`src/rtl/fire_sensor_scanner.sv`:
```
// Smoke sensor front end: synchronises and debounces 16 room lines, then
// scans the debounced state once per sample period and publishes a coherent
// room bitmap / count / severity snapshot with a one-cycle update strobe.
module fire_sensor_scanner #(
   parameter int unsigned TICK_DIV     = 1000,
   parameter int unsigned DEBOUNCE     = 4,
   parameter int unsigned MAJOR_THRESH = 4
) (
   input  logic        clk,
   input  logic        reset,
   input  logic [15:0] sensor_raw,
   input  logic [15:0] room_mask,
   output logic [15:0] room,
   output logic [7:0]  count,
   output logic [1:0]  signal,
   output logic        update
);

   localparam int unsigned TW = $clog2(TICK_DIV);

   typedef enum logic [1:0] {S_IDLE, S_SCAN, S_PUBLISH} state_t;

   state_t        r_state;
   state_t        w_state_nx;
   logic [15:0]   r_sync1;
   logic [15:0]   r_sync2;
   logic [TW-1:0] r_tick;
   logic          w_sample;
   logic          r_sample_d;
   logic [15:0]   r_st;
   logic [15:0]   w_st_nx;
   logic [3:0]    r_dc    [16];
   logic [3:0]    w_dc_nx [16];
   logic [15:0]   r_snap;
   logic [3:0]    r_idx;
   logic [4:0]    r_acc;
   logic [1:0]    w_sev;
   logic [15:0]   r_room;
   logic [7:0]    r_count;
   logic [1:0]    r_signal;
   logic          r_update;

   assign w_sample = (r_tick == TW'(TICK_DIV - 1));

   // Two-flop synchroniser for the asynchronous sensor lines
   always_ff @(posedge clk) begin
      if (reset) begin
         r_sync1 <= '0;
         r_sync2 <= '0;
      end else begin
         r_sync1 <= sensor_raw;
         r_sync2 <= r_sync1;
      end
   end

   // Free-running sample-period counter plus a delayed copy of the sample flag
   always_ff @(posedge clk) begin
      if (reset) begin
         r_tick     <= '0;
         r_sample_d <= 1'b0;
      end else begin
         r_tick     <= w_sample ? '0 : r_tick + TW'(1);
         r_sample_d <= w_sample;
      end
   end

   // Per-room debounce next state; masking overrides it on every cycle
   always_comb begin
      for (int unsigned i = 0; i < 16; i++) begin
         w_st_nx[i] = r_st[i];
         w_dc_nx[i] = r_dc[i];
         if (room_mask[i]) begin
            w_st_nx[i] = 1'b0;
            w_dc_nx[i] = '0;
         end else if (w_sample) begin
            if (r_sync2[i] == r_st[i]) begin
               w_dc_nx[i] = '0;
            end else if (({1'b0, r_dc[i]} + 5'd1) == 5'(DEBOUNCE)) begin
               w_st_nx[i] = r_sync2[i];
               w_dc_nx[i] = '0;
            end else begin
               w_dc_nx[i] = r_dc[i] + 4'd1;
            end
         end
      end
   end

   // Debounce state registers
   always_ff @(posedge clk) begin
      if (reset) begin
         r_st <= '0;
         for (int unsigned i = 0; i < 16; i++) r_dc[i] <= '0;
      end else begin
         r_st <= w_st_nx;
         for (int unsigned i = 0; i < 16; i++) r_dc[i] <= w_dc_nx[i];
      end
   end

   // Scan FSM state register
   always_ff @(posedge clk) begin
      if (reset) r_state <= S_IDLE;
      else       r_state <= w_state_nx;
   end

   // Scan FSM next state
   always_comb begin
      w_state_nx = r_state;
      case (r_state)
         S_IDLE:    if (r_sample_d) w_state_nx = S_SCAN;
         S_SCAN:    if (r_idx == 4'd15) w_state_nx = S_PUBLISH;
         S_PUBLISH: w_state_nx = S_IDLE;
         default:   w_state_nx = S_IDLE;
      endcase
   end

   // Severity classification of the finished accumulation
   always_comb begin
      w_sev = 2'b11;
      if (r_acc == 5'd0)                       w_sev = 2'b00;
      else if (r_acc == 5'd1)                  w_sev = 2'b01;
      else if (r_acc < 5'(MAJOR_THRESH))       w_sev = 2'b10;
   end

   // Snapshot, serial accumulate and publish; outputs only move together
   always_ff @(posedge clk) begin
      if (reset) begin
         r_snap   <= '0;
         r_idx    <= '0;
         r_acc    <= '0;
         r_room   <= '0;
         r_count  <= '0;
         r_signal <= '0;
         r_update <= 1'b0;
      end else begin
         r_update <= 1'b0;
         case (r_state)
            S_IDLE: begin
               if (r_sample_d) begin
                  r_snap <= r_st;
                  r_idx  <= '0;
                  r_acc  <= '0;
               end
            end
            S_SCAN: begin
               r_acc <= r_acc + 5'(r_snap[r_idx]);
               r_idx <= r_idx + 4'd1;
            end
            S_PUBLISH: begin
               r_room   <= r_snap;
               r_count  <= 8'(r_acc);
               r_signal <= w_sev;
               r_update <= 1'b1;
            end
            default: ;
         endcase
      end
   end

   assign room   = r_room;
   assign count  = r_count;
   assign signal = r_signal;
   assign update = r_update;

endmodule

```
`config.mk`:
```
export PLATFORM = asap7
export DESIGN_NAME = fire_sensor_scanner
export DESIGN_NICKNAME = d
export VERILOG_FILES = /design/src/rtl/fire_sensor_scanner.sv
export SDC_FILE = /design/constraint.sdc
export NUM_CORES = 1
export LEC_CHECK = 0
export BUFFER_PORTS_ARGS = -buffer_cell BUFx2_ASAP7_75t_R
export CAP_MARGIN = 20
export CORE_MARGIN = 1.5
export CORE_UTILIZATION = 40
export CORNER = TC
export DETAILED_ROUTE_END_ITERATION = 7
export SYNTH_ARGS = -nofsm -noshare
export SYNTH_HDL_FRONTEND = slang
export SYNTH_SLANG_ARGS = --single-unit
```
`constraint.sdc`:
```
# times in ps, capacitances in fF
create_clock -name clk -period 840 [get_ports clk]
set_clock_uncertainty 15 [all_clocks]
set_input_delay 84 -clock clk [delete_from_list [all_inputs] [get_ports clk]]
set_output_delay 84 -clock clk [all_outputs]
set_load 1 [all_outputs]
```
==> impl_metrics.env, run 1 <==
export IMPL_grt_first_pass_wirelength_um=2900
export IMPL_cts_setup_buffers=0
export IMPL_cts_resized_gates=0
export IMPL_layout_nets=925
export IMPL_ys_warn_count=1
export IMPL_synth_top_area_cell="DFFHQNx1"
export IMPL_place_gp_congestion=0.542
export IMPL_synth_area_leaders="DFFHQNx1, OA211x2, XOR2x2, AND2x2, AND3x1"
export IMPL_detailed_place_area_um2=117
export IMPL_drt_wl_total_um=1780
export IMPL_synthArstFlopShare_pct=0
export IMPL_std_cell_rows=61
export IMPL_yosys_cell_count_top_type="DFFHQNx1"
export IMPL_relSlewSlack_pct=29.2
export IMPL_pwr_share_comb_pct=3.1
export IMPL_critPathMaxFanout=81
export IMPL_clk_pin_slew_worst_paths_ps=20
export IMPL_ys_flop_type="DFFHQNx1"
export IMPL_tightest_slew_ps=226
export IMPL_grt_pass1_vias=6156
export IMPL_initial_core_util_pct=40.8
export IMPL_seq_power_share_pct=50.7
export IMPL_first_pass_iters=4
export IMPL_path_class="flop to flop"
export IMPL_p_leak_uw=0.119
export IMPL_die_w_um=19.8
export IMPL_drt_iter0_markers=162
export IMPL_cts_root_buf="BUFx4"
export IMPL_overflow=0
export IMPL_drive_above_1_share_pct=34.5
export IMPL_routed_via_count=6902
export IMPL_clockBufferDepth=2
export IMPL_end_kind="flop"
export IMPL_core_area_um2=276
export IMPL_clock_sinks=174
export IMPL_numPortBuffers=57
export IMPL_setup_viol=0
export IMPL_cts_tree="built"
export IMPL_cts_buffers_inserted=17
export IMPL_final_area_um2=125
export IMPL_maxSlewViolCount=0
export IMPL_setup_worst_path_start_class="flop"
export IMPL_swShare_pct=22.2
export IMPL_grt_max_degree=82
export IMPL_io_pins=61
export IMPL_synth_distinct_cells=34
export IMPL_vias_per_cell=6.73
export IMPL_p_switching_uw=109
export IMPL_synth_avg_cell_area_um2=0.135
export IMPL_dp_slack_ps=349
export IMPL_drc=0
export IMPL_min_period_ps=415
export IMPL_drv_cap=0
export IMPL_peakVddDrop_v=0.00125
export IMPL_postRouteAntennaNets=0
export IMPL_ys_seq_elements=174
export IMPL_ys_seq_area_share_pct=45.1
export IMPL_setup_ws_ps=425
export IMPL_r2r_slack_ps=425
export IMPL_dieArea_um2=391
export IMPL_yosysTopAreaCellShare_pct=45.1
export IMPL_cp_required_ps=897
export IMPL_hold_class="input pin to flop"
export IMPL_diodes=0
export IMPL_final_hold_viol_count=0
export IMPL_max_freq_ghz=2.41
export IMPL_p_clk_share_pct=46.2
export IMPL_hpwl_um=1220
export IMPL_powerDensity_nw_per_um2=3930
export IMPL_htree_levels=4
export IMPL_finalCritPeriodShare_pct=49.3
export IMPL_synthCells=833
export IMPL_area_growth_pct=11.0
export IMPL_wl_per_cell_um=1.74
export IMPL_worstPathArrival_ps=471
export IMPL_die_y_um=19.8
export IMPL_netlist_top_cells_count="DFFHQNx1, INVx1, AND2x2, AND3x1, OA211x2"
export IMPL_clk_latency_ps=87
export IMPL_p_int_uw=381
export IMPL_status="complete, no violations"
export IMPL_rsz0062_at_grt="false"
export IMPL_fin_tns_setup_ps=0
export IMPL_syn_area_um2=112
export IMPL_grt_usage_pct=5.61
[cells in the final DEF, fill, tap and decap left out, drive strengths merged, types with 4 or more instances in the layout]
master,n
OA21,39
OAI21,31
AO21,37
BUF,98
NOR2,42
OR3,41
NAND2,41
AND4,13
NOR3,14
OR4,14
AND2,60
AOI211,4
OR2,6
OA211,54
AND3,60
XOR2,34
DFFHQN,174
AOI21,4
INV,114
AO211,4
[power by group through the flow]
stage / logic [µW] / registers (µW) / clock network (µW)
after global placement: 14.0 / 257 / 0
after CTS: 14.8 / 249 / 229
final: 15.0 / 249 / 226
after floorplan: 10.3 / 257 / 0
after global routing: 16.0 / 248 / 236
after detailed placement: 14.0 / 257 / 0
[metal layers]
metal / vias to the layer above / wire [µm] / track usage, %
M3: 235 / 790 / 9.98
M1: 2911 / - / -
M2: 3705 / 832 / 14.1
M6: 0 / 0 / 0
M5: 0 / 55 / 1.78
M4: 51 / 104 / 1.74
M7: - / 0 / 0
[timing repair]
action                                 in CTS  in global routing
setup endpoints to repair                   0                  0
endpoints found under the hold margin      10                  6
hold buffers                               10                  6
[worst max-delay path, cell delays in order, from the launching register on]
cell and delay (ps):
DFFHQNx1 66, OR3x1 45, OR5x1 51, BUFx6f 44, OR3x1 59, OA21x2 28, OR4x1 40, INVx2 9
[layout make-up]
type / count / area [µm²]
flip-flops and latches: 174 / 50.7
multi-input cells: 513 / 53.8
clock inverters: 10 / 1.44
well taps: 122 / 3.56
tie cells: 3 / 0.131
fillers: 1357 / 151
inverters: 106 / 4.71
repair buffers: 76 / 5.64
clock buffers: 22 / 4.77
[metrics by stage]
step	cells	hold WS [ps]	utilization [%]	total power, µW
2_1_floorplan	835	33.9	-	268
3_3_place_gp	978	33.9	42.6	271
3_5_place_dp	978	34.2	42.6	271
4_1_cts	1020	0.121	45.1	493
5_1_grt	1026	2.00	45.2	501
6_report	1026	5.35	45.2	490
[sequential cells by signal, summed over array words and instances, names as in the netlist]
signal      flops
room           16
r_idx           4
r_state         2
signal          2
count           5
r_acc           5
r_sample_d      1
r_st           16
update          1
r_sync2        16
r_sync1        16
r_tick         10
r_snap         16
r_dc           64
[kinds of logic after synthesis]
logic type,count (synthesis),share of synthesized area (%)
simple gates,296,24.4
compound gates,180,18.1
flops,174,45.1
buf+inv,145,7.02
xor+xnor,37,5.29
other cells,1,0.0389
[worst paths after layout]
kind,startpoint,endpoint,cells past startpoint
setup / recovery,r_tick[0]$_SDFF_PP0_,r_st[13]$_SDFFE_PP0P_,7
hold reg to reg,r_sync1[13]$_SDFF_PP0_,r_sync2[13]$_SDFF_PP0_,1
setup reg to reg,r_tick[0]$_SDFF_PP0_,r_st[13]$_SDFFE_PP0P_,7
hold / removal,room_mask[1],r_st[1]$_SDFFE_PP0P_,3
Note: power is estimated with default switching activity, not from simulation.
==> inputs of run 2 (changes only) <==
Settings changed: ABC_AREA from default to 1.
Clock period 840 ps to 380 ps, I/O delays scaled along.
==> run 2 against run 1 <==
Net effect:
- sequential share of layout area fell by 2.3 points
- critical path type unchanged
- final cell count is 7.8% higher
- highest routed layer unchanged
- worst setup slack got worse by 400 ps
- largest power group unchanged
- routed wire length grew 5.3%
==> impl_metrics.env, run 2 <==
export IMPL_min_path_cells=6
export IMPL_cts_setup_buffers=0
export IMPL_htree_levels=4
export IMPL_min_from="room_mask[9]"
export IMPL_overflow=0
export IMPL_cpPeakStageDelay_ps=57
export IMPL_ys_seq_elements=174
export IMPL_rsz0062_at_grt="false"
export IMPL_regArea_um2=50.7
export IMPL_routed_via_count=7101
export IMPL_layout_nets=1005
export IMPL_regMostFlops="r_dc"
export IMPL_finalCritPeriodShare_pct=92.0
export IMPL_diodes=0
export IMPL_std_cell_rows=61
export IMPL_fin_tns_setup_ps=0
export IMPL_critical_path_top_delay_family="simple AND/OR/NAND/NOR gates"
export IMPL_synth_top_area_cell="DFFHQNx1"
export IMPL_placedCellCount=987
export IMPL_end_kind="flop"
export IMPL_hold_class="input pin to flop"
export IMPL_ys_seq_area_share_pct=45.1
export IMPL_cts_buffers_inserted=17
export IMPL_clock_sinks=174
export IMPL_m4_usage_pct=1.91
export IMPL_peakVddDrop_v=0.00338
export IMPL_hold_end="r_dc[1][6]$_SDFFE_PP0P_"
export IMPL_r2r_start="r_tick[5]$_SDFF_PP0_"
export IMPL_die_w_um=19.8
export IMPL_worstPathArrival_ps=406
export IMPL_yosysTopAreaCellShare_pct=45.1
export IMPL_multi_input_area_um2=54.3
export IMPL_dieArea_um2=391
export IMPL_p_leak_uw=0.124
export IMPL_setup_viol=0
export IMPL_final_util_pct=47.9
export IMPL_drt_iter0_markers=146
export IMPL_final_area_um2=132
export IMPL_drc=0
export IMPL_top_usage_layer="M2"
export IMPL_core_area_um2=276
export IMPL_cts_root_buf="BUFx4"
export IMPL_synth_area_leaders="DFFHQNx1, NOR2x1, NAND2x1, XOR2x2, OA21x2"
export IMPL_cts_tree="built"
export IMPL_critPathMaxFanout=77
export IMPL_numPortBuffers=57
export IMPL_grt_first_pass_wirelength_um=3110
export IMPL_r2r_end="r_dc[0][19]$_SDFFE_PP0P_"
export IMPL_min_period_ps=350
export IMPL_vias_per_cell=6.42
export IMPL_synthArstFlopShare_pct=0
export IMPL_die_y_um=19.8
export IMPL_ys_warn_count=1
export IMPL_status="complete, no violations"
export IMPL_yosys_cell_count_top_type="DFFHQNx1"
export IMPL_path_class="flop to flop"
export IMPL_syn_area_um2=113
export IMPL_clockBufferDepth=2
export IMPL_postRouteAntennaNets=0
export IMPL_critPathSlowestCell="DFFHQNx1"
export IMPL_hpwl_um=1290
export IMPL_dp_slack_ps=38.6
export IMPL_grt_usage_pct=6.07
export IMPL_drv_cap=0
export IMPL_cts_resized_gates=0
export IMPL_drive_above_1_share_pct=36.9
export IMPL_synthCells=832
export IMPL_setup_worst_path_start_class="flop"
export IMPL_synth_distinct_cells=30
export IMPL_grt_util_m3_pct=11.8
export IMPL_grt_use_m2_pct=14.4
export IMPL_io_pins=61
export IMPL_ys_flop_type="DFFHQNx1"
export IMPL_area_growth_pct=17.3
export IMPL_first_pass_iters=3
export IMPL_cp_buffers_inverters=2
export IMPL_final_common_cell="DFFHQNx1"
export IMPL_stdcell_count=1106
export IMPL_setup_ws_ps=30.4
export IMPL_initial_core_util_pct=40.8
export IMPL_clk_latency_ps=85
export IMPL_cp_cell_sequence="INVx1, AND4x1, NAND2x2, NOR2x2, BUFx24, AND3x1, XOR2x2, NOR2x1"
export IMPL_detailed_place_area_um2=119
export IMPL_final_hold_viol_count=0
export IMPL_fillCellCount=1313
export IMPL_r2r_slack_ps=30
export IMPL_worstRegToRegCells=8
export IMPL_synth_avg_cell_area_um2=0.135
export IMPL_cp_required_ps=436
export IMPL_max_freq_ghz=2.86
export IMPL_grt_max_degree=78
export IMPL_clk_pin_slew_worst_paths_ps=19
export IMPL_largest_reg_flops=64
export IMPL_wl_per_cell_um=1.70
export IMPL_place_gp_congestion=0.535
export IMPL_tightest_slew_ps=123
export IMPL_relSlewSlack_pct=61.6
export IMPL_mostFrequentLayoutCells="DFFHQNx1, BUFx2, INVx1"
export IMPL_netlist_top_cells_count="DFFHQNx1, INVx1, NOR2x1"
export IMPL_powerDensity_nw_per_um2=8620
export IMPL_grt_pass1_vias=6702
export IMPL_drt_wl_total_um=1880
export IMPL_maxSlewViolCount=0
==> run 2: layer usage <==
metal / wire (µm) / up-vias
M7: 0 / -
M3: 885 / 189
M6: 0 / 0
M4: 86 / 41
M5: 41 / 0
M2: 865 / 3875
M1: - / 2996
==> run 2: final cells by class <==
class	instances	share of cell area, %
multi-input cells	514	41.1
flip-flops and latches	174	38.4
repair buffers	153	8.94
clock buffers	26	4.35
inverters	108	3.65
well taps	122	2.69
clock inverters	6	0.762
tie cells	3	0.0994
==> run 2: metrics by stage <==
stage	power, µW	hold WS [ps]
after global placement	603	33.9
after global routing	1170	1.29
after floorplan	594	30.0
after CTS	1150	0.196
final	1140	3.54
after detailed placement	603	34.4
==> run 2: report_power, final <==
group | switching (µW) | internal, µW
clock | 213 | 327
sequential | 3.26 | 546
combinational | 23.0 | 25.4
==> run 2: kinds of logic after synthesis <==
family                    Yosys count  synth area share, %
buffers and inverters             143                 6.71
other                               1               0.0389
and+or+nand+nor                   275                 22.3
xor gates and xnor gates           43                 6.13
DFF                               174                 45.1
AOI/OAI and AO/OA                 196                 19.8
==> run 2: worst max-delay path by stage <==
stage / startpoint / endpoint / depth (start not counted)
3_3_place_gp: r_tick[0]$_SDFF_PP0_ / r_dc[0][3]$_SDFFE_PP0P_ / 9
6_report: r_tick[5]$_SDFF_PP0_ / r_dc[0][19]$_SDFFE_PP0P_ / 8
4_1_cts: r_tick[0]$_SDFF_PP0_ / r_dc[0][11]$_SDFFE_PP0P_ / 9
5_1_grt: r_tick[5]$_SDFF_PP0_ / r_dc[0][15]$_SDFFE_PP0P_ / 8
2_1_floorplan: r_tick[6]$_SDFF_PP0_ / r_dc[0][3]$_SDFFE_PP0P_ / 9
3_5_place_dp: r_tick[0]$_SDFF_PP0_ / r_dc[0][3]$_SDFFE_PP0P_ / 9
==> run 2: timing repair <==
action,4_1_cts,5_1_grt
endpoints found under the hold margin,99,1
hold buffers,86,1
endpoints found under the setup margin,0,0
==> run 2: tightest hold or removal path, cell delays in order <==
cell	delay, ps
BUFx2	13
BUFx2	15
BUFx2	16
NOR2x1	11
OAI21x1	14
AOI21x1	10
==> inputs of run 3 (changes only) <==
Settings changed: HOLD_SLACK_MARGIN from default to 5.0.
==> run 3 against run 2 <==
Net effect:
- power rose by 0.43%
- utilization rose by 0.66 points
- die area did not move
- critical path depth did not move
- hold slack improved by 5.4 ps
- flip-flop and latch count did not move
- worst setup slack got worse by 0.11 ps
- design area rose by 1.4%
- clock power barely moved
==> impl_metrics.env, run 3 (synthesized netlist as in run 2, its figures left out) <==
export IMPL_status="complete, no violations"
export IMPL_initial_core_util_pct=40.8
export IMPL_grt_first_pass_wirelength_um=3170
export IMPL_drt_iter0_markers=145
export IMPL_area_growth_pct=18.9
export IMPL_setup_worst_path_start_class="flop"
export IMPL_peakVddDrop_v=0.00338
export IMPL_clock_sinks=174
export IMPL_finalCritPeriodShare_pct=92.0
export IMPL_tightest_slew_ps=124
export IMPL_cp_required_ps=436
export IMPL_vias_per_cell=6.39
export IMPL_total_power_uw=1140
export IMPL_mostFrequentLayoutCells="DFFHQNx1, BUFx2, INVx1"
export IMPL_first_pass_iters=3
export IMPL_hpwl_um=1290
export IMPL_max_freq_ghz=2.86
export IMPL_drive_above_1_share_pct=38.5
export IMPL_p_leak_uw=0.126
export IMPL_critPathSlowestCell="DFFHQNx1"
export IMPL_m3_length_um=898
export IMPL_setup_viol=0
export IMPL_fillCellCount=1305
export IMPL_end_kind="flop"
export IMPL_grt_usage_pct=6.17
export IMPL_largest_reg_flops=64
export IMPL_fin_tns_setup_ps=0
export IMPL_htree_levels=4
export IMPL_maxUsedRoutingLayer="M5"
export IMPL_worstPathArrival_ps=406
export IMPL_drc=0
export IMPL_clk_latency_ps=85
export IMPL_grt_pass1_vias=6776
export IMPL_cts_setup_buffers=0
export IMPL_wl_m2_um=867
export IMPL_final_util_pct=48.6
export IMPL_dieArea_um2=391
export IMPL_grt_max_degree=78
export IMPL_die_y_um=19.8
export IMPL_drt_wl_total_um=1910
export IMPL_cp_cell_sequence="INVx1, AND4x1, NAND2x2, NOR2x2, BUFx24, AND3x1, XOR2x2, NOR2x1"
export IMPL_min_period_ps=350
export IMPL_std_cell_rows=61
export IMPL_cts_resized_gates=0
export IMPL_numPortBuffers=57
export IMPL_die_w_um=19.8
export IMPL_wl_per_cell_um=1.68
export IMPL_critPathMaxFanout=77
export IMPL_postRouteAntennaNets=0
export IMPL_drv_cap=0
export IMPL_holdWs_ps=8.90
export IMPL_layout_nets=1030
export IMPL_clockBufferDepth=2
export IMPL_hold_class="input pin to flop"
export IMPL_io_pins=61
export IMPL_core_area_um2=276
export IMPL_diodes=0
export IMPL_wl_m4_um=98
export IMPL_final_hold_viol_count=0
export IMPL_path_class="flop to flop"
export IMPL_overflow=0
export IMPL_dp_slack_ps=38.6
export IMPL_rsz0062_at_grt="false"
export IMPL_powerDensity_nw_per_um2=8540
export IMPL_cts_buffers_inserted=17
export IMPL_cts_tree="built"
export IMPL_final_common_cell="DFFHQNx1"
export IMPL_regMostFlops="r_dc"
export IMPL_maxSlewViolCount=0
export IMPL_clk_pin_slew_worst_paths_ps=19
export IMPL_routed_via_count=7227
export IMPL_place_gp_congestion=0.535
export IMPL_relSlewSlack_pct=61.3
export IMPL_cpPeakStageDelay_ps=57
export IMPL_setup_ws_ps=30.3
export IMPL_cts_root_buf="BUFx4"
## run 3: final timing paths
check / depth (start not counted) / endpoint / slack, ps / startpoint
max: 8 / r_dc[0][19]$_SDFFE_PP0P_ / 30 / r_tick[5]$_SDFF_PP0_
min: 6 / r_dc[1][2]$_SDFFE_PP0P_ / 9 / room_mask[8]
max reg2reg: 8 / r_dc[0][19]$_SDFFE_PP0P_ / 30 / r_tick[5]$_SDFF_PP0_
min reg2reg: 1 / r_sync2[15]$_SDFF_PP0_ / 31 / r_sync1[15]$_SDFF_PP0_
## run 3: power by group
group	internal (µW)	switching, µW	total (µW)
combinational	28.6	24.2	53.0
clock	327	213	541
sequential	546	3.24	550
total	902	241	1140
## run 3: metal layers
layer	track usage [%]	vias up
M5	1.57	0
M7	0	-
M3	12.0	199
M4	1.97	44
M1	-	3046
M2	14.7	3938
M6	0	0
## run 3: layout make-up
class	instances	area [µm²]	area share (%)
multi-input combinational	514	54.3	40.5
sequential	174	50.7	37.9
timing repair buffer	178	13.6	10.2
clock buffer	26	5.74	4.29
inverter	108	4.83	3.60
tap	122	3.56	2.66
clock inverter	6	1.01	0.751
tie	3	0.131	0.0980
## run 3: timing repair
item,in CTS,in global routing
endpoints found under the hold margin,109,6
hold buffers,106,6
setup endpoints to repair,0,0
## run 3: critical path: cells and delay by family (launching register included)
family | cells | cell delay (ps)
and+or+nand+nor | 5 | 140
DFF | 1 | 57
buffers and inverters | 2 | 55
xor gates and xnor gates | 1 | 29
## run 3: through the flow
stage          cells  instance area (µm²)
6_report        1131                  134
3_3_place_gp     987                  119
3_5_place_dp     987                  119
4_1_cts         1125                  133
2_1_floorplan    834                  113
5_1_grt         1131                  134
